This design was run with a modified .lib file in place of the original IHP SG13G2 PDK's. Gate delays, capacitances and power were changed (see the excerpt below), so these are not the results of the original IHP SG13G2. The PDK's .lef, .gds and wire RC files are unchanged.

`src/rtl/phase_scheduler.sv`:
```
// Phase timer and timing-table scheduler for the intersection light controller.
// Counts each phase down on a 1 s tick and picks the timing table at every cycle boundary.
module phase_scheduler #(
  parameter int CLK_HZ        = 10000,
  parameter int SENSOR_FILTER = 16,
  parameter int MIN_SECONDS   = 1
) (
  input  logic       clk,
  input  logic       reset_general,
  input  logic       enable_general,
  input  logic       SNN,
  input  logic       SNS,
  input  logic       STH,
  input  logic       PNN,
  input  logic       PNS,
  input  logic       PTH,
  input  logic [7:0] phase_duration,
  input  logic       phase_last,
  output logic       advance,
  output logic       cycle_start,
  output logic [1:0] tabla,
  output logic [7:0] seconds_left,
  output logic [2:0] ped_pending
);

  localparam int PW = (CLK_HZ > 1) ? $clog2(CLK_HZ) : 1;
  localparam int FW = $clog2(SENSOR_FILTER + 1);
  localparam logic [PW-1:0] PRESC_MAX = PW'(CLK_HZ - 1);
  localparam logic [FW-1:0] FILT_MAX  = FW'(SENSOR_FILTER - 1);
  localparam logic [7:0]    MIN_SEC   = 8'(MIN_SECONDS);

  typedef enum logic [1:0] {IDLE, LOAD, COUNT, ADVANCE} state_t;

  state_t        state_reg;
  logic [5:0]    raw_in;
  logic [5:0]    sync1_reg;
  logic [5:0]    sync2_reg;
  logic [2:0]    sensor_sync;
  logic [2:0]    ped_set;
  logic [2:0]    sensor_filt;
  logic [PW-1:0] presc_reg;
  logic          sec_tick;
  logic [1:0]    tabla_next;
  logic [7:0]    load_value;

  // Bit order {PTH,PNS,PNN,STH,SNS,SNN}: sensors in [2:0], buttons in [5:3]
  assign raw_in = {PTH, PNS, PNN, STH, SNS, SNN};

  always_ff @(posedge clk or negedge reset_general) begin
    if (!reset_general) begin
      sync1_reg <= '0;
      sync2_reg <= '0;
    end else begin
      sync1_reg <= raw_in;
      sync2_reg <= sync1_reg;
    end
  end

  assign sensor_sync = sync2_reg[2:0];
  assign ped_set     = sync2_reg[5:3];

  genvar gi;
  generate
    for (gi = 0; gi < 3; gi++) begin : g_filter
      logic [FW-1:0] cnt_reg;
      logic          filt_reg;

      // Any cycle agreeing with the filtered value restarts the stability count
      always_ff @(posedge clk or negedge reset_general) begin
        if (!reset_general) begin
          cnt_reg  <= '0;
          filt_reg <= 1'b0;
        end else if (sensor_sync[gi] == filt_reg) begin
          cnt_reg <= '0;
        end else if (cnt_reg == FILT_MAX) begin
          filt_reg <= sensor_sync[gi];
          cnt_reg  <= '0;
        end else begin
          cnt_reg <= cnt_reg + FW'(1);
        end
      end

      assign sensor_filt[gi] = filt_reg;
    end
  endgenerate

  assign sec_tick    = (state_reg == COUNT) && (presc_reg == PRESC_MAX);
  assign load_value  = (phase_duration == 8'd0) ? MIN_SEC : phase_duration;
  assign cycle_start = advance & phase_last;

  // sensor_filt = {STH,SNS,SNN}; pending pedestrians force table A
  always_comb begin
    tabla_next = 2'b00;
    if (ped_pending == 3'b000) begin
      case (sensor_filt)
        3'b100:  tabla_next = 2'b01;
        3'b001:  tabla_next = 2'b10;
        3'b010:  tabla_next = 2'b11;
        default: tabla_next = 2'b00;
      endcase
    end
  end

  always_ff @(posedge clk or negedge reset_general) begin
    if (!reset_general) begin
      state_reg    <= IDLE;
      advance      <= 1'b0;
      tabla        <= 2'b00;
      seconds_left <= 8'd0;
      presc_reg    <= '0;
      ped_pending  <= 3'b000;
    end else begin
      ped_pending <= ped_pending | ped_set;
      if (!enable_general) begin
        state_reg <= IDLE;
        advance   <= 1'b0;
        presc_reg <= '0;
      end else begin
        case (state_reg)
          IDLE: state_reg <= LOAD;
          LOAD: begin
            seconds_left <= load_value;
            presc_reg    <= '0;
            state_reg    <= COUNT;
          end
          COUNT: begin
            if (sec_tick) begin
              presc_reg <= '0;
              if (seconds_left != 8'd0) seconds_left <= seconds_left - 8'd1;
              if (seconds_left <= 8'd1) begin
                state_reg <= ADVANCE;
                advance   <= 1'b1;
              end
            end else begin
              presc_reg <= presc_reg + PW'(1);
            end
          end
          ADVANCE: begin
            advance   <= 1'b0;
            state_reg <= LOAD;
            // A request landing on the clearing edge survives into the next cycle
            if (phase_last) begin
              tabla       <= tabla_next;
              ped_pending <= ped_set;
            end
          end
          default: state_reg <= IDLE;
        endcase
      end
    end
  end

endmodule
```
`config.mk`:
```
export PLATFORM = ihp-sg13g2
export DESIGN_NAME = phase_scheduler
export DESIGN_NICKNAME = d
export VERILOG_FILES = /design/src/rtl/phase_scheduler.sv
export SDC_FILE = /design/constraint.sdc
export NUM_CORES = 1
export LEC_CHECK = 0
export BUFFER_PORTS_ARGS = -buffer_cell sg13g2_buf_2
export CAP_MARGIN = 30
export CORE_MARGIN = 20
export CORE_UTILIZATION = 50
export DETAILED_ROUTE_END_ITERATION = 12
export GPL_TIMING_DRIVEN = 0
export LIB_FILES = /design/modified/sg13g2_stdcell_typ_1p20V_25C.lib
export PLACE_DENSITY = 0.75
export SLEW_MARGIN = 5
export SYNTH_ARGS = -nofsm -noshare
export SYNTH_HDL_FRONTEND = slang
export SYNTH_SLANG_ARGS = --single-unit
```
`constraint.sdc`:
```
create_clock -name clk -period 1.95 [get_ports clk]
set_clock_uncertainty 0.15 [all_clocks]
set_input_delay 0.195 -clock clk [delete_from_list [all_inputs] [get_ports clk]]
set_output_delay 0.195 -clock clk [all_outputs]
set_load 0.01 [all_outputs]
```
`ihp-sg13g2_excerpts/config.mk`:
```
# From ihp-sg13g2/config.mk (excerpt)
# The design's config.mk overrides what is set with ?=.
export DONT_USE_CELLS += \
sg13g2_lgcp_1 \
sg13g2_sighold \
sg13g2_slgcp_1 \
sg13g2_dfrbp_2
export MIN_ROUTING_LAYER    ?= Metal2
export MAX_ROUTING_LAYER    ?= Metal5
```
`ihp-sg13g2_excerpts/tech.lef`:
```
# From ihp-sg13g2/lef/sg13g2_tech.lef (excerpt)
LAYER Metal1
  TYPE ROUTING ;
  DIRECTION HORIZONTAL ;
  PITCH 0.42 ;
  WIDTH 0.16 ;
END Metal1
LAYER Metal2
  TYPE ROUTING ;
  DIRECTION VERTICAL ;
  PITCH 0.48 ;
  WIDTH 0.20 ;
END Metal2
LAYER Metal3
  TYPE ROUTING ;
  DIRECTION HORIZONTAL ;
  PITCH 0.42 ;
  WIDTH 0.20 ;
END Metal3
LAYER Metal4
  TYPE ROUTING ;
  DIRECTION VERTICAL ;
  PITCH 0.48 ;
  WIDTH 0.20 ;
END Metal4
LAYER Metal5
  TYPE ROUTING ;
  DIRECTION HORIZONTAL ;
  PITCH 0.42 ;
  WIDTH 0.20 ;
END Metal5
# From ihp-sg13g2/lef/sg13g2_stdcell.lef (excerpt)
SITE CoreSite
  CLASS CORE ;
  SIZE 0.48 BY 3.78 ;
END CoreSite
```
`ihp-sg13g2_excerpts/setRC.tcl`:
```
# From ihp-sg13g2/setRC.tcl (excerpt)
# Resistance in kohm and capacitance in pF, per um of wire. Final timing uses extracted values instead.
set_layer_rc -layer Metal2 -resistance 2.53519E-03 -capacitance 1.69121E-04
set_layer_rc -layer Metal3 -resistance 1.54329E-03 -capacitance 1.82832E-04
set_layer_rc -layer Metal4 -resistance 6.31424E-04 -capacitance 1.66454E-04
set_layer_rc -layer Metal5 -resistance 6.84051E-04 -capacitance 8.57431E-05
set_wire_rc -signal -resistance 2.07259E-03 -capacitance 1.73072E-04
set_wire_rc -clock -resistance 2.48603E-03 -capacitance 1.44812E-04
```
`ihp-sg13g2_excerpts/modified/cells.lib`:
```
/* modified .lib: these are not the original PDK's values */
/* Excerpt of the modified library that the flow read. Cells: for some kinds of gate, the type with
   the most instances after synthesis of the first run. Some cells of the worst setup path after
   layout of the first run are included. Some of that path's arcs have their delay table, with only
   the index points near the path's slews and loads. Where several tables fit an arc's edges, the
   slowest sets its delay; tables that set no delay on this path are left out. The other tables are
   samples, cut to their first index points. Other cells, attributes and tables are omitted. */
/* /design/modified/sg13g2_stdcell_typ_1p20V_25C.lib (modified) */
library (sg13g2_stdcell_typ_1p20V_25C) {
  delay_model : table_lookup;
  capacitive_load_unit (1,pf);
  leakage_power_unit : "1pW";
  time_unit : "1ns";
  voltage_unit : "1V";
  nom_voltage : 1.2;
  power_lut_template (POWER_7x7ds1) {
    variable_1 : input_transition_time;
    variable_2 : total_output_net_capacitance;
  }
  lu_table_template (TIMING_DELAY_7x7ds1) {
    variable_1 : input_net_transition;
    variable_2 : total_output_net_capacitance;
  }
  power_lut_template (passive_POWER_7x1ds1) {
    variable_1 : input_transition_time;
  }
  cell (sg13g2_a221oi_1) {
    area : 14.5152;
    cell_leakage_power : 154.699;
    pin (Y) {
      direction : "output";
      function : "!((A1*A2)+(B1*B2)+C1)";
      timing () {
        related_pin : "C1";
        timing_sense : negative_unate;
        timing_type : combinational;
        when : "(!A1 * !A2 * B1 * !B2)";
        cell_rise (TIMING_DELAY_7x7ds1) {
          index_1 ("0.0966, 0.174, 0.3294");
          index_2 ("0.001, 0.0234");
          values ( \
            "0.137419, 0.400677", \
            "0.16831, 0.45006", \
            "0.211285, 0.54477" \
          );
        }
      }
    }
    pin (A1) {
      direction : "input";
      capacitance : 0.00332254;
      rise_capacitance : 0.0032942;
      fall_capacitance : 0.00335087;
    }
    pin (A2) {
      direction : "input";
      capacitance : 0.00336277;
      rise_capacitance : 0.00341685;
      fall_capacitance : 0.00330869;
    }
    pin (B1) {
      direction : "input";
      capacitance : 0.00327547;
      rise_capacitance : 0.00326616;
      fall_capacitance : 0.00328479;
    }
    pin (B2) {
      direction : "input";
      capacitance : 0.00338306;
      rise_capacitance : 0.00345548;
      fall_capacitance : 0.00331065;
    }
    pin (C1) {
      direction : "input";
      capacitance : 0.00319861;
      rise_capacitance : 0.00328537;
      fall_capacitance : 0.00311184;
    }
  }
  cell (sg13g2_and2_1) {
    area : 9.072;
    cell_leakage_power : 127.977;
    pin (X) {
      direction : "output";
      function : "(A*B)";
      timing () {
        related_pin : "A";
        timing_sense : positive_unate;
        timing_type : combinational;
        cell_rise (TIMING_DELAY_7x7ds1) {
          index_1 ("0.0186, 0.0966, 0.174");
          index_2 ("0.001, 0.0234, 0.039");
          values ( \
            "0.0868497, 0.176957, 0.234208", \
            "0.129018, 0.220401, 0.277552", \
            "0.15669, 0.249155, 0.306603" \
          );
        }
      }
    }
    pin (A) {
      direction : "input";
      capacitance : 0.00279682;
      rise_capacitance : 0.00279881;
      fall_capacitance : 0.00279481;
    }
    pin (B) {
      direction : "input";
      capacitance : 0.00278973;
      rise_capacitance : 0.00284845;
      fall_capacitance : 0.00273101;
    }
  }
  cell (sg13g2_buf_1) {
    area : 7.2576;
    cell_leakage_power : 92.6663;
    pin (X) {
      direction : "output";
      function : "A";
      timing () {
        related_pin : "A";
        timing_sense : positive_unate;
        timing_type : combinational;
        cell_fall (TIMING_DELAY_7x7ds1) {
          index_1 ("0.0186, 0.0966");
          index_2 ("0.0234, 0.039, 0.0648");
          values ( \
            "0.1586, 0.209878, 0.294247", \
            "0.20894, 0.260315, 0.344752" \
          );
        }
      }
    }
    pin (A) {
      direction : "input";
      capacitance : 0.00230866;
      rise_capacitance : 0.00233858;
      fall_capacitance : 0.00227873;
    }
  }
  cell (sg13g2_dfrbpq_1) {
    area : 48.9888;
    cell_leakage_power : 265.468;
    pin (Q) {
      direction : "output";
      function : "IQ";
      timing () {
        related_pin : "CLK";
        timing_sense : non_unate;
        timing_type : rising_edge;
        cell_fall (TIMING_DELAY_7x7ds1) {
          index_1 ("0.0186, 0.0966");
          index_2 ("0.001, 0.0234, 0.039");
          values ( \
            "0.140399, 0.190297, 0.221795", \
            "0.174624, 0.224636, 0.256259" \
          );
        }
      }
    }
    pin (CLK) {
      direction : "input";
      capacitance : 0.0026312;
      rise_capacitance : 0.00282088;
      fall_capacitance : 0.00240989;
      internal_power () {
        rise_power (passive_POWER_7x1ds1) {
          index_1 ("0.0186, 0.0966");
          values ( \
            "0.00740136, 0.00714254" \
          );
        }
      }
    }
    pin (D) {
      direction : "input";
      capacitance : 0.00134864;
      rise_capacitance : 0.00133905;
      fall_capacitance : 0.00135823;
    }
    pin (RESET_B) {
      direction : "input";
      capacitance : 0.00483233;
      rise_capacitance : 0.00484176;
      fall_capacitance : 0.00482446;
    }
    ff (IQ,IQN) {
      clear : "RESET_B'";
      clocked_on : "CLK";
      next_state : "D";
    }
  }
  cell (sg13g2_inv_1) {
    area : 5.4432;
    cell_leakage_power : 41.5821;
    pin (Y) {
      direction : "output";
      function : "!(A)";
      timing () {
        related_pin : "A";
        timing_sense : negative_unate;
        timing_type : combinational;
        cell_rise (TIMING_DELAY_7x7ds1) {
          index_1 ("0.0186, 0.0966, 0.174");
          index_2 ("0.001, 0.0234");
          values ( \
            "0.01748, 0.0721624", \
            "0.0338584, 0.108272", \
            "0.0420404, 0.136876" \
          );
        }
      }
    }
    pin (A) {
      direction : "input";
      capacitance : 0.00246601;
      rise_capacitance : 0.00251051;
      fall_capacitance : 0.00242151;
    }
  }
  cell (sg13g2_mux2_1) {
    area : 18.144;
    cell_leakage_power : 147.803;
    pin (X) {
      direction : "output";
      function : "(!S*A0)+(S*A1)";
      timing () {
        related_pin : "A0";
        timing_sense : positive_unate;
        timing_type : combinational;
        cell_rise (TIMING_DELAY_7x7ds1) {
          index_1 ("0.0186, 0.0966");
          index_2 ("0.001, 0.0234, 0.039");
          values ( \
            "0.0668757, 0.126655, 0.16423", \
            "0.0969375, 0.156998, 0.194655" \
          );
        }
      }
    }
    pin (A0) {
      direction : "input";
      capacitance : 0.00325324;
      rise_capacitance : 0.00330292;
      fall_capacitance : 0.00320355;
    }
    pin (A1) {
      direction : "input";
      capacitance : 0.00337499;
      rise_capacitance : 0.00342447;
      fall_capacitance : 0.00332551;
    }
    pin (S) {
      direction : "input";
      capacitance : 0.00590886;
      rise_capacitance : 0.00596301;
      fall_capacitance : 0.00585472;
    }
  }
  cell (sg13g2_nand2_1) {
    area : 7.2576;
    cell_leakage_power : 46.31;
    pin (Y) {
      direction : "output";
      function : "!(A*B)";
    }
    pin (A) {
      direction : "input";
      capacitance : 0.00268391;
      rise_capacitance : 0.00272271;
      fall_capacitance : 0.00264512;
    }
    pin (B) {
      direction : "input";
      capacitance : 0.00276965;
      rise_capacitance : 0.00287931;
      fall_capacitance : 0.00265999;
    }
  }
  cell (sg13g2_nand2b_1) {
    area : 9.072;
    pin (Y) {
      direction : "output";
      function : "!(!A_N*B)";
      timing () {
        related_pin : "A_N";
        timing_sense : positive_unate;
        timing_type : combinational;
        cell_fall (TIMING_DELAY_7x7ds1) {
          index_1 ("0.0186, 0.0966, 0.174");
          index_2 ("0.001, 0.0234");
          values ( \
            "0.0820719, 0.207879", \
            "0.124264, 0.250848", \
            "0.15044, 0.277413" \
          );
        }
      }
    }
    pin (A_N) {
      direction : "input";
      capacitance : 0.00208523;
      rise_capacitance : 0.00211305;
      fall_capacitance : 0.0020574;
    }
    pin (B) {
      direction : "input";
      capacitance : 0.00281359;
      rise_capacitance : 0.00292365;
      fall_capacitance : 0.00270355;
    }
  }
  cell (sg13g2_nor2_1) {
    area : 7.2576;
    cell_leakage_power : 43.1202;
    pin (Y) {
      direction : "output";
      function : "!(A+B)";
      internal_power () {
        related_pin : "B";
        rise_power (POWER_7x7ds1) {
          index_1 ("0.0186, 0.0966");
          index_2 ("0.001, 0.0234");
          values ( \
            "0.00152439, 0.00180951", \
            "0.00146746, 0.00163666" \
          );
        }
      }
    }
    pin (A) {
      direction : "input";
      capacitance : 0.00319271;
      rise_capacitance : 0.00316279;
      fall_capacitance : 0.00322264;
    }
    pin (B) {
      direction : "input";
      capacitance : 0.00306501;
      rise_capacitance : 0.00314241;
      fall_capacitance : 0.00298761;
    }
  }
  cell (sg13g2_nor4_1) {
    area : 10.8864;
    pin (Y) {
      direction : "output";
      function : "!(A+B+C+D)";
      timing () {
        related_pin : "B";
        timing_sense : negative_unate;
        timing_type : combinational;
        cell_rise (TIMING_DELAY_7x7ds1) {
          index_1 ("0.0966, 0.174");
          index_2 ("0.001, 0.0234");
          values ( \
            "0.125152, 0.371778", \
            "0.140571, 0.391102" \
          );
        }
      }
    }
    pin (A) {
      direction : "input";
      capacitance : 0.00313609;
      rise_capacitance : 0.00310002;
      fall_capacitance : 0.00317214;
    }
    pin (B) {
      direction : "input";
      capacitance : 0.00315315;
      rise_capacitance : 0.00314356;
      fall_capacitance : 0.00316273;
    }
    pin (C) {
      direction : "input";
      capacitance : 0.00312095;
      rise_capacitance : 0.00313548;
      fall_capacitance : 0.0031064;
    }
    pin (D) {
      direction : "input";
      capacitance : 0.00297422;
      rise_capacitance : 0.00307068;
      fall_capacitance : 0.00287777;
    }
  }
  cell (sg13g2_o21ai_1) {
    area : 9.072;
    cell_leakage_power : 82.316;
    pin (Y) {
      direction : "output";
      function : "!((A1+A2)*B1)";
      timing () {
        related_pin : "A1";
        timing_sense : negative_unate;
        timing_type : combinational;
        cell_rise (TIMING_DELAY_7x7ds1) {
          index_1 ("0.0186, 0.0966, 0.174");
          index_2 ("0.001, 0.0234, 0.039");
          values ( \
            "0.070852, 0.237045, 0.350843", \
            "0.101069, 0.271394, 0.385492", \
            "0.120717, 0.300791, 0.415307" \
          );
        }
      }
    }
    pin (A1) {
      direction : "input";
      capacitance : 0.00377614;
      rise_capacitance : 0.00387988;
      fall_capacitance : 0.00367239;
    }
    pin (A2) {
      direction : "input";
      capacitance : 0.00374147;
      rise_capacitance : 0.00395084;
      fall_capacitance : 0.0035321;
    }
    pin (B1) {
      direction : "input";
      capacitance : 0.00359479;
      rise_capacitance : 0.00369557;
      fall_capacitance : 0.003494;
    }
  }
  cell (sg13g2_or4_1) {
    area : 14.5152;
    cell_leakage_power : 81.9119;
    pin (X) {
      direction : "output";
      function : "(A+B+C+D)";
      timing () {
        related_pin : "A";
        timing_sense : positive_unate;
        timing_type : combinational;
        cell_rise (TIMING_DELAY_7x7ds1) {
          index_1 ("0.0186, 0.0966");
          index_2 ("0.001, 0.0234");
          values ( \
            "0.056742, 0.11524", \
            "0.0929292, 0.151299" \
          );
        }
      }
    }
    pin (A) {
      direction : "input";
      capacitance : 0.00263961;
      rise_capacitance : 0.00265304;
      fall_capacitance : 0.00262617;
    }
    pin (B) {
      direction : "input";
      capacitance : 0.00254709;
      rise_capacitance : 0.0025829;
      fall_capacitance : 0.0025113;
    }
    pin (C) {
      direction : "input";
      capacitance : 0.00251368;
      rise_capacitance : 0.00256568;
      fall_capacitance : 0.00246169;
    }
    pin (D) {
      direction : "input";
      capacitance : 0.00242994;
      rise_capacitance : 0.0025363;
      fall_capacitance : 0.00232357;
    }
  }
  cell (sg13g2_xnor2_1) {
    area : 14.5152;
    pin (Y) {
      direction : "output";
      function : "!(A^B)";
      timing () {
        related_pin : "B";
        timing_sense : positive_unate;
        timing_type : combinational;
        when : "A";
        cell_fall (TIMING_DELAY_7x7ds1) {
          index_1 ("0.0186, 0.0966, 0.174");
          index_2 ("0.001, 0.0234");
          values ( \
            "0.0863279, 0.195828", \
            "0.12475, 0.237145", \
            "0.149698, 0.263482" \
          );
        }
      }
    }
    pin (A) {
      direction : "input";
      capacitance : 0.00652128;
      rise_capacitance : 0.00655978;
      fall_capacitance : 0.00648278;
    }
    pin (B) {
      direction : "input";
      capacitance : 0.00590244;
      rise_capacitance : 0.00592715;
      fall_capacitance : 0.00587773;
    }
  }
  cell (sg13g2_xor2_1) {
    area : 14.5152;
    cell_leakage_power : 160.791;
    pin (X) {
      direction : "output";
      function : "(A^B)";
      internal_power () {
        related_pin : "B";
        rise_power (POWER_7x7ds1) {
          index_1 ("0.0186, 0.0966");
          index_2 ("0.001, 0.0234, 0.039");
          values ( \
            "0.00504665, 0.00474929, 0.00459556", \
            "0.00455174, 0.00451231, 0.00441298" \
          );
        }
      }
    }
    pin (A) {
      direction : "input";
      capacitance : 0.00666451;
      rise_capacitance : 0.00674383;
      fall_capacitance : 0.00658518;
    }
    pin (B) {
      direction : "input";
      capacitance : 0.00595731;
      rise_capacitance : 0.00605145;
      fall_capacitance : 0.00586316;
    }
  }
}
```
(results with the modified .lib)
# Use of the excerpt's cells after synthesis of the first run
[synth_cell_usage]
columns = ["cell_type", "count", "total_area_um2"]
rows = [
  ["dfrbpq_1", 60, 2939.3],
  ["nor2_1", 35, 254.0],
  ["nand2_1", 14, 101.6],
  ["inv_1", 14, 76.2],
  ["xor2_1", 12, 174.2],
  ["xnor2_1", 10, 145.2],
  ["o21ai_1", 9, 81.6],
  ["a221oi_1", 8, 116.1],
  ["and2_1", 8, 72.6],
  ["nor4_1", 7, 76.2],
  ["nand2b_1", 6, 54.4],
  ["mux2_1", 5, 90.7],
  ["buf_1", 3, 21.8],
  ["or4_1", 2, 29.0],
  ["other types (15)", 69, 729.2],
  ["all cells", 262, 4962.2],
]

# Worst setup path after layout of the first run, arc by arc
# Extracted parasitics: loads include the wires, and delays are computed at the effective capacitance, not at the whole load.
[layout_path_start]
kind = "reg2reg"
launch_clk_at_ns = 0.5205
[layout_path_arcs]
columns = ["cell_type", "arc", "edge_in_out", "input_wire_delay_ns", "input_slew_ns", "fanout", "load_pF", "arc_delay_ns", "out_arrival_ns"]
rows = [
  ["dfrbpq_1", "CLK to Q", "rise to fall", 0.0000, 0.0514, 1, 0.0031, 0.1594, 0.6798],
  ["buf_2", "A to X", "fall to fall", 0.0000, 0.0182, 2, 0.0071, 0.1016, 0.7814],
  ["buf_1", "A to X", "fall to fall", 0.0000, 0.0353, 8, 0.0365, 0.2120, 0.9935],
  ["xnor2_1", "B to Y", "fall to fall", 0.0005, 0.1735, 2, 0.0055, 0.1726, 1.1665],
  ["nand2b_1", "A_N to Y", "fall to fall", 0.0000, 0.0892, 3, 0.0120, 0.1822, 1.3487],
  ["nor4_1", "B to Y", "fall to rise", 0.0001, 0.1147, 3, 0.0157, 0.2915, 1.6404],
  ["a221oi_1", "B2 to Y", "rise to fall", 0.0002, 0.2904, 1, 0.0071, 0.2436, 1.8841],
  ["a221oi_1", "C1 to Y", "fall to rise", 0.0001, 0.1713, 1, 0.0019, 0.1784, 2.0627],
]
[layout_path_end]
arrival_time_ns = 2.0627
t_required_ns = 2.1837
setup_slack_ns = 0.1210

(results with the modified .lib)
==> results of run 1 <==
-- Yosys cell counts (all sizes together) --
cell / instances / area [um2]
a21o: 7 / 88.9
a21oi: 8 / 78.0
a221oi: 8 / 116
a22oi: 6 / 65.1
and2: 8 / 72.6
and3: 2 / 25.4
and4: 1 / 14.5
buf: 5 / 39.9
dfrbpq: 60 / 2940
inv: 14 / 76.2
mux2: 5 / 90.7
nand2: 15 / 112
nand2b: 6 / 54.4
nand3: 12 / 109
nand4: 10 / 109
nor2: 35 / 254
nor2b: 10 / 94.3
nor3: 7 / 63.5
nor4: 9 / 120
o21ai: 9 / 81.6
or2: 1 / 9.07
or4: 2 / 29.0
xnor2: 10 / 145
xor2: 12 / 174
-- metrics by stage --
step	utilization	total power, mW	area (um2)
after floorplan	-	1.41	4960
after global placement	0.559	1.53	5250
after detailed placement	0.569	1.54	5340
after CTS	0.645	2.54	6060
after global routing	0.649	2.64	6090
final	0.649	2.51	6090
-- worst max-delay path by stage --
| stage | start | to | slack (ps) | cells past startpoint |
|---|---|---|---|---|
| 6_report | state_reg[1] | seconds_left[2] | 120 | 7 |
| 5_1_grt | state_reg[1] | seconds_left[1] | 0.3 | 7 |
| 4_1_cts | state_reg[1] | presc_reg[13] | -20 | 7 |
| 3_5_place_dp | state_reg[1] | presc_reg[13] | -20 | 7 |
| 3_3_place_gp | presc_reg[0] | presc_reg[13] | 110 | 5 |
| 2_1_floorplan | presc_reg[0] | presc_reg[13] | 310 | 5 |
-- per-layer routing --
| layer | vias up | wire length (um) | GRT usage |
|---|---|---|---|
| Metal5 | - | 0 | 0 |
| Metal4 | 0 | 166 | 0.000240 |
| Metal3 | 35 | 3650 | 0.0984 |
| Metal2 | 952 | 4400 | 0.151 |
| Metal1 | 1142 | - | - |
-- critical path: stages (launching register included) --
cell and delay (ps):
sg13g2_dfrbpq_1 160, sg13g2_buf_2 100, sg13g2_buf_1 210, sg13g2_xnor2_1 170, sg13g2_nand2b_1 180, sg13g2_nor4_1 290
sg13g2_a221oi_1 240, sg13g2_a221oi_1 180
-- layout make-up --
class	instances	area share
Inverter	14	0.0125
Multi-Input combinational cell	183	0.313
Clock buffer	21	0.0703
Timing Repair Buffer	67	0.115
Buffer	5	0.00656
Sequential cell	60	0.483
-- logic make-up after synthesis --
family | count (synthesis) | synth area share
AOI/OAI and AO/OA | 38 | 0.0866
xor gates and xnor gates | 22 | 0.0644
buffers and inverters | 19 | 0.0234
DFF | 60 | 0.592
muxes | 5 | 0.0183
and+or+nand+nor | 118 | 0.215
-- timing repair --
action / in CTS / in global routing
hold buffers: 16 / 0
setup buffers: 4 / 3
setup endpoints to repair: 3 / 8
pin swaps: 1 / 2
resized for setup: 0 / 1
hold endpoints to repair: 19 / 0
-- power groups by stage --
stage / Sequential (mW) / Clock (mW) / Combinational (mW)
final: 1.25 / 0.962 / 0.301
after floorplan: 1.26 / 0 / 0.143
after global placement: 1.27 / 0 / 0.263
after global routing: 1.26 / 1.04 / 0.335
after CTS: 1.25 / 0.986 / 0.302
after detailed placement: 1.27 / 0 / 0.276
==> impl_metrics.env, run 1 <==
export IMPL_maxcap_violations=0
export IMPL_antenna_cells=0
export IMPL_regToRegSetupSlack_ps=120
export IMPL_grt_start_max_net_pins=17
export IMPL_drive_above_1_share=0.177
export IMPL_cts_root_buf="sg13g2_buf_4"
export IMPL_worst_path_max_fanout=8
export IMPL_drv_fanout=1
export IMPL_grtUsageTotal=0.0608
export IMPL_remaining_drc_errors=0
export IMPL_report_final_hold_viol_count=0
export IMPL_floorplan_die_area_mm2=0.0195
export IMPL_power_sequential_fraction=0.498
export IMPL_placedCellCount=306
export IMPL_syn_area_per_cell_um2=18.9
export IMPL_count_of_cells_along_the_worst_register_to_register_path=7
export IMPL_final_common_cell="sg13g2_dfrbpq_1"
export IMPL_area_growth_syn_to_layout_pct=22.7
export IMPL_combPwrFrac=0.120
export IMPL_synth_net_count=280
export IMPL_synthDistinctLibCells=29
export IMPL_timing_critical_path_from_type="flip-flop"
export IMPL_totalNegativeSetupSlack_ps=0
export IMPL_dp_final_hpwl_mm=6.00
export IMPL_grt_ovfl_total=0
export IMPL_share_clk_of_total_power=0.383
export IMPL_wirelength_mm=8.22
export IMPL_initial_antenna_violation_count=0
export IMPL_timing_setup_critical_path_class="flip-flop to flip-flop"
export IMPL_ctsLongestPathBuffers=2
export IMPL_holdCritPathClass="flip-flop to flip-flop"
export IMPL_worstMarginPinSlew_ps=393
export IMPL_total_clock_buffers_created_by_cts=17
export IMPL_internal_power_mw=1.94
export IMPL_final_nets=366
export IMPL_slew_viol_final=0
export IMPL_postLayoutSetupSlackWorst_ps=121
export IMPL_hold_start="sync1_reg[3]"
export IMPL_initial_utilization=0.529
export IMPL_tapCellCount=0
export IMPL_place_port_buffers=32
export IMPL_cts_htree_levels=4
export IMPL_holdWs_ps=30.2
export IMPL_setup_violations=0
export IMPL_routedWlPerCell_um=23.5
export IMPL_die_width_um=140
export IMPL_irDropWorstVdd_v=0.00330
export IMPL_pin_count=33
export IMPL_critical_path_endpoint_type="flip-flop"
export IMPL_clkSinkCount=60
export IMPL_ant_nets=0
export IMPL_timing_slew_headroom=0.843
export IMPL_run_status="finished with violations"
export IMPL_fmaxAchievable_mhz=547
export IMPL_fill_cells=455
export IMPL_largest_register_ffs=15
export IMPL_layout_common_cells="sg13g2_dfrbpq_1, sg13g2_buf_2, sg13g2_nor2_1"
export IMPL_power_density_mw_per_mm2=413
export IMPL_cts_reportedPaths_clkPinSlew_ps=50
export IMPL_post_place_ws_ps=-19.2
export IMPL_crit_reg2reg_capture="seconds_left[2]"
export IMPL_drt_iter0_markers=99
export IMPL_multiInputGateArea_mm2=0.00191
export IMPL_grt_first_pass_wirelength_mm=13.1
export IMPL_placement_rows=25
export IMPL_die_y_um=140
export IMPL_seqCellArea_mm2=0.00294
export IMPL_synthesis_instances=262
export IMPL_clock_latency_ps=520
export IMPL_synth_warning_count=1
export IMPL_power_static_leakage_nw=135
export IMPL_final_period_utilization=0.938
export IMPL_switchingPower_uw=571
export IMPL_first_global_vias=2236
export IMPL_tritoncts="built"
export IMPL_first_pass_iters=6
export IMPL_gp_congestion=0.533
export IMPL_flops_latches_synth=60
export IMPL_post_layout_instance_count_excluding_filler_cells=350
export IMPL_hold_path_depth=0
export IMPL_mappedNetlistArea_mm2=0.00496
export IMPL_vias=2129
export IMPL_r2r_start="state_reg[1]"
export IMPL_hold_path_endpoint="sync2_reg[3]"
export IMPL_final_period_minus_worst_setup_slack_ps=1830
export IMPL_cp_required_ps=2180
export IMPL_power_share_switching=0.227
export IMPL_viasPerCell=6.08
export IMPL_rsz0062_at_grt="no"
export IMPL_violated_checks="max-fanout violations"
export IMPL_synth_seq_area_share=0.592
export IMPL_core_area_mm2=0.00939
export IMPL_cp_arrival_ps=2060
(Power assumes the default switching activity.)
==> run 2, diff against run 1 <==
Settings changed: PLACE_DENSITY 0.75 to 0.78.
Clock period 1.95 ns to 1.6 ns, I/O delays scaled along.
(results with the modified .lib)
==> run 2 against run 1 <==
- the run still ends with max-fanout violations unresolved
- first-iteration DRC count is 17% higher
- flip-flop and latch count stayed put
- global-route usage is 0.34 points higher
- sequential share of layout area is 1.6 points lower
- count of clock-buffer cells in the layout stayed put
- worst setup slack worse by 120 ps
- clock power is 23% higher
- critical path type unchanged
- largest power group unchanged
==> impl_metrics.env, run 2 (synthesis gave the netlist of run 1 again) <==
export IMPL_run_status="finished with violations"
export IMPL_violated_checks="max-fanout violations"
export IMPL_dp_final_hpwl_mm=6.18
export IMPL_gp_congestion=0.522
export IMPL_final_period_minus_worst_setup_slack_ps=1600
export IMPL_holdWs_ps=27.7
export IMPL_fmaxAchievable_mhz=627
export IMPL_first_pass_iters=4
export IMPL_drive_above_1_share=0.207
export IMPL_clkSinkCount=60
export IMPL_placement_cell_area_mm2=0.00535
export IMPL_layout_common_cells="sg13g2_dfrbpq_1, sg13g2_buf_2, sg13g2_nor2_1"
export IMPL_ant_nets=0
export IMPL_pin_count=33
export IMPL_final_common_cell="sg13g2_dfrbpq_1"
export IMPL_grtUsageTotal=0.0642
export IMPL_place_port_buffers=32
export IMPL_remaining_drc_errors=0
export IMPL_combPwrFrac=0.126
export IMPL_maxcap_violations=0
export IMPL_max_stage_delay_ps=300
export IMPL_timing_critical_path_cells="nand4_1, buf_4, nor4_2, a21oi_2, a221oi_1, a21oi_1"
export IMPL_floorplan_die_area_mm2=0.0195
export IMPL_worst_path_max_fanout=6
export IMPL_multiInputGateArea_mm2=0.00199
export IMPL_grt_first_pass_wirelength_mm=13.8
export IMPL_total_clock_buffers_created_by_cts=17
export IMPL_vias=2207
export IMPL_fill_cells=432
export IMPL_internal_power_mw=2.39
export IMPL_power_density_mw_per_mm2=494
export IMPL_placement_rows=25
export IMPL_wirelength_mm=9.01
export IMPL_final_cell_area_mm2=0.00631
export IMPL_worstMarginPinSlew_ps=351
export IMPL_area_growth_syn_to_layout_pct=27.1
export IMPL_seqCellArea_mm2=0.00294
export IMPL_grt_start_max_net_pins=17
export IMPL_post_place_ws_ps=-337
export IMPL_report_final_hold_viol_count=0
export IMPL_rsz0062_at_grt="yes"
export IMPL_final_nets=379
export IMPL_timing_critical_path_from_type="flip-flop"
export IMPL_regToRegSetupSlack_ps=5
export IMPL_cp_arrival_ps=1830
export IMPL_final_period_utilization=0.997
export IMPL_power_sequential_fraction=0.495
export IMPL_die_width_um=140
export IMPL_power_static_leakage_nw=131
export IMPL_core_area_mm2=0.00939
export IMPL_slew_viol_final=0
export IMPL_cts_htree_levels=4
export IMPL_share_clk_of_total_power=0.379
export IMPL_ctsLongestPathBuffers=2
export IMPL_drv_fanout=1
export IMPL_initial_utilization=0.529
export IMPL_critical_path_endpoint_type="flip-flop"
export IMPL_clock_latency_ps=510
export IMPL_cp_required_ps=1840
export IMPL_cts_reportedPaths_clkPinSlew_ps=50
export IMPL_antenna_cells=0
export IMPL_final_core_utilization=0.672
export IMPL_switchingPower_uw=728
export IMPL_grt_ovfl_total=0
export IMPL_tapCellCount=0
export IMPL_die_y_um=140
export IMPL_irDropWorstVdd_v=0.00390
export IMPL_power_share_switching=0.234
export IMPL_initial_antenna_violation_count=0
export IMPL_holdCritPathClass="flip-flop to flip-flop"
export IMPL_drt_iter0_markers=116
export IMPL_setup_violations=0
export IMPL_critPathSlowestCell="sg13g2_a221oi_1"
export IMPL_viasPerCell=6.08
export IMPL_postLayoutSetupSlackWorst_ps=4.67
export IMPL_routedWlPerCell_um=24.8
export IMPL_first_global_vias=2196
export IMPL_cts_root_buf="sg13g2_buf_4"
export IMPL_timing_setup_critical_path_class="flip-flop to flip-flop"
export IMPL_largest_register_ffs=15
export IMPL_timing_slew_headroom=0.860
export IMPL_tritoncts="built"
[run 2: cell count changes in the layout (fill, tap and decap cells not counted), moves of 3 or more]
cell                  previous run  this run
sg13g2_dfrbpq_1                 60        57
sg13g2_buf_1                    20        31
sg13g2_dlygate4sd3_1            16        19
sg13g2_nor4_1                    7         3
sg13g2_dfrbpq_2                  0         3
sg13g2_nor4_2                    2         6
[run 2: final cells by class]
class,count,share of cell area
clock buffers,21,0.0679
repair buffers,83,0.136
plain buffers,2,0.00230
flip-flops and latches,60,0.467
inverters,14,0.0121
multi-input cells,183,0.315
[run 2: timing repair]
| action | CTS | global route |
|---|---|---|
| endpoints found under the hold margin | 20 | 0 |
| setup buffers | 7 | 12 |
| hold buffers | 19 | 0 |
| pin swaps | 9 | 12 |
| gates resized for setup | 7 | 10 |
| setup endpoints to repair | 25 | 16 |
[run 2: final timing paths]
path / to / depth (start not counted) / start
setup reg to reg: presc_reg[10] / 6 / presc_reg[2]
setup / recovery: presc_reg[10] / 6 / presc_reg[2]
hold / removal: sync2_reg[2] / 0 / sync1_reg[2]
max in group asynchronous: g_filter[0].cnt_reg[0] / 5 / reset_general
hold reg to reg: sync2_reg[2] / 0 / sync1_reg[2]
min in group asynchronous: seconds_left[3] / 3 / reset_general
[run 2: power groups by stage]
stage / sequential (mW) / clock [mW] / combinational, mW
after global placement: 1.54 / 0 / 0.318
final: 1.54 / 1.18 / 0.393
after floorplan: 1.54 / 0 / 0.174
after CTS: 1.53 / 1.20 / 0.377
after global routing: 1.55 / 1.26 / 0.433
after detailed placement: 1.54 / 0 / 0.339
[run 2: per-layer routing]
metal / GRT usage / vias to the layer above / wire length [um]
Metal4: 0 / 0 / 175
Metal5: 0 / - / 0
Metal3: 0.0934 / 35 / 3640
Metal2: 0.174 / 1006 / 5200
Metal1: - / 1166 / -
[run 2: critical path, delay by kind of cell, from the launching register on]
kind            cells  cell delay [ps]
compound gates      3              620
simple gates        2              310
flops               1              200
buf+inv             1              190
[run 2: through the flow]
stage	std cells	power, mW	TNS [ps]
after CTS	352	3.11	-5.21
after global placement	294	1.86	-1700
after floorplan	262	1.72	0
final	363	3.11	0
after detailed placement	307	1.88	-3490
after global routing	363	3.25	-297
==> run 3, diff against run 2 <==
Settings changed: CORE_UTILIZATION 50 to 45, PLACE_DENSITY 0.78 to 0.72.
(results with the modified .lib)
==> run 3 against run 2 <==
- the flow finishes with violations (max-fanout violations, negative setup slack)
- non-clock buffer count is 8 lower
- design area is 1.5% lower
- via count is 2.6% lower
- die area is 7.9% higher
- first-iteration DRC count is 3.4% lower
- hold slack better by 1.6 ps
- wire length is 2.5% lower
- global-route usage is 0.46 points lower
- flip-flop and latch count stayed put
- largest cell class unchanged
==> impl_metrics.env, run 3 (synthesis gave the netlist of run 1 again) <==
export IMPL_clock_latency_ps=520
export IMPL_timing_critical_path_max_delay_family="simple AND/OR/NAND/NOR gates"
export IMPL_power_density_mw_per_mm2=500
export IMPL_post_place_ws_ps=-379
export IMPL_timing_setup_critical_path_class="flip-flop to flip-flop"
export IMPL_timing_critical_path_cells="nand4_1, buf_4, nor4_2, nand3_1, buf_1, nor4_1, a21o_1"
export IMPL_drt_iter0_markers=112
export IMPL_post_layout_instance_count_excluding_filler_cells=355
export IMPL_antenna_cells=0
export IMPL_holdWs_ps=29.3
export IMPL_ant_nets=0
export IMPL_irDropWorstVdd_v=0.00592
export IMPL_count_of_cells_along_the_worst_register_to_register_path=7
export IMPL_area_growth_syn_to_layout_pct=25.2
export IMPL_layout_common_cells="sg13g2_dfrbpq_1, sg13g2_buf_2, sg13g2_nor2_1"
export IMPL_total_power_mw=3.11
export IMPL_die_y_um=145
export IMPL_timing_critical_path_from="presc_reg[3]"
export IMPL_grtUsageTotal=0.0597
export IMPL_fill_cells=545
export IMPL_r2r_start="presc_reg[3]"
export IMPL_placedCellCount=306
export IMPL_core_area_mm2=0.0107
export IMPL_first_global_vias=2159
export IMPL_final_common_cell="sg13g2_dfrbpq_1"
export IMPL_total_clock_buffers_created_by_cts=17
export IMPL_initial_utilization=0.465
export IMPL_initial_antenna_violation_count=0
export IMPL_postLayoutSetupSlackWorst_ps=-10.7
export IMPL_die_width_um=145
export IMPL_placement_rows=27
export IMPL_pin_count=33
export IMPL_final_period_minus_worst_setup_slack_ps=1610
export IMPL_fmaxAchievable_mhz=621
export IMPL_timing_critical_path_from_type="flip-flop"
export IMPL_drv_fanout=1
export IMPL_dp_final_hpwl_mm=6.10
export IMPL_cts_root_buf="sg13g2_buf_4"
export IMPL_maxcap_violations=0
export IMPL_critical_path_endpoint_type="flip-flop"
export IMPL_setup_violations=1
export IMPL_tritoncts="built"
export IMPL_cts_reportedPaths_clkPinSlew_ps=50
export IMPL_clkSinkCount=60
export IMPL_largest_register_ffs=15
export IMPL_crit_buf_inv=2
export IMPL_worstSetupEndpoint="presc_reg[13]"
export IMPL_final_nets=371
export IMPL_totalNegativeSetupSlack_ps=-10.7
export IMPL_remaining_drc_errors=0
export IMPL_slew_viol_final=0
export IMPL_grt_start_max_net_pins=17
export IMPL_grt_first_pass_wirelength_mm=13.8
export IMPL_ctsLongestPathBuffers=2
export IMPL_worst_path_max_fanout=6
export IMPL_first_pass_iters=4
export IMPL_place_port_buffers=32
export IMPL_critPathSlowestCell="sg13g2_nand3_1"
export IMPL_regToRegSetupSlack_ps=-10
export IMPL_path_depth=7
export IMPL_crit_reg2reg_capture="presc_reg[13]"
export IMPL_grt_ovfl_total=0
export IMPL_tapCellCount=0
export IMPL_routedWlPerCell_um=24.7
export IMPL_rsz0062_at_grt="yes"
export IMPL_placement_cell_area_mm2=0.00534
export IMPL_gp_congestion=0.517
export IMPL_holdCritPathClass="flip-flop to flip-flop"
export IMPL_final_cell_area_mm2=0.00621
export IMPL_run_status="finished with violations"
export IMPL_final_period_utilization=1.01
export IMPL_viasPerCell=6.05
export IMPL_report_final_hold_viol_count=0
export IMPL_floorplan_die_area_mm2=0.0210
export IMPL_max_stage_delay_ps=200
export IMPL_cp_arrival_ps=1870
export IMPL_worstMarginPinSlew_ps=343
export IMPL_violated_checks="max-fanout violations, negative setup slack"
export IMPL_power_static_leakage_nw=171
export IMPL_cts_htree_levels=4
export IMPL_drive_above_1_share=0.214
export IMPL_final_core_utilization=0.582
export IMPL_wirelength_mm=8.79
export IMPL_vias=2149
export IMPL_cp_required_ps=1850
export IMPL_timing_slew_headroom=0.863
run 3: layout make-up:
class | count | area, um2 | share of cell area
Multi-Input combinational cell | 183 | 1960 | 0.315
Inverter | 14 | 76.2 | 0.0123
Clock buffer | 21 | 428 | 0.0689
Timing Repair Buffer | 75 | 786 | 0.126
Sequential cell | 60 | 2950 | 0.474
Buffer | 2 | 16.3 | 0.00263
run 3: routing by layer:
layer,vias up,wire (um),global-route usage
Metal5,-,5,0
Metal4,2,249,0
Metal3,51,3280,0.0819
Metal2,945,5250,0.168
Metal1,1151,-,-
run 3: power breakdown:
part / internal [mW] / switching [mW]
clock network: 0.767 / 0.413
registers: 1.44 / 0.0963
logic: 0.175 / 0.214
total: 2.38 / 0.723
run 3: repair_timing:
action | CTS | global route
setup buffers | 9 | 5
pin swaps | 6 | 7
hold buffers | 17 | 0
hold endpoints to repair | 20 | 0
resized for setup | 11 | 5
endpoints found under the setup margin | 25 | 17
run 3: how the worst min path moves through the flow:
stage,from,end,cells past startpoint
after global routing,sync1_reg[3],sync2_reg[3],0
after CTS,sync1_reg[5],sync2_reg[5],0
after detailed placement,sync1_reg[0],sync2_reg[0],0
final,sync1_reg[0],sync2_reg[0],0
after floorplan,sync1_reg[0],sync2_reg[0],0
after global placement,sync1_reg[2],sync2_reg[2],0
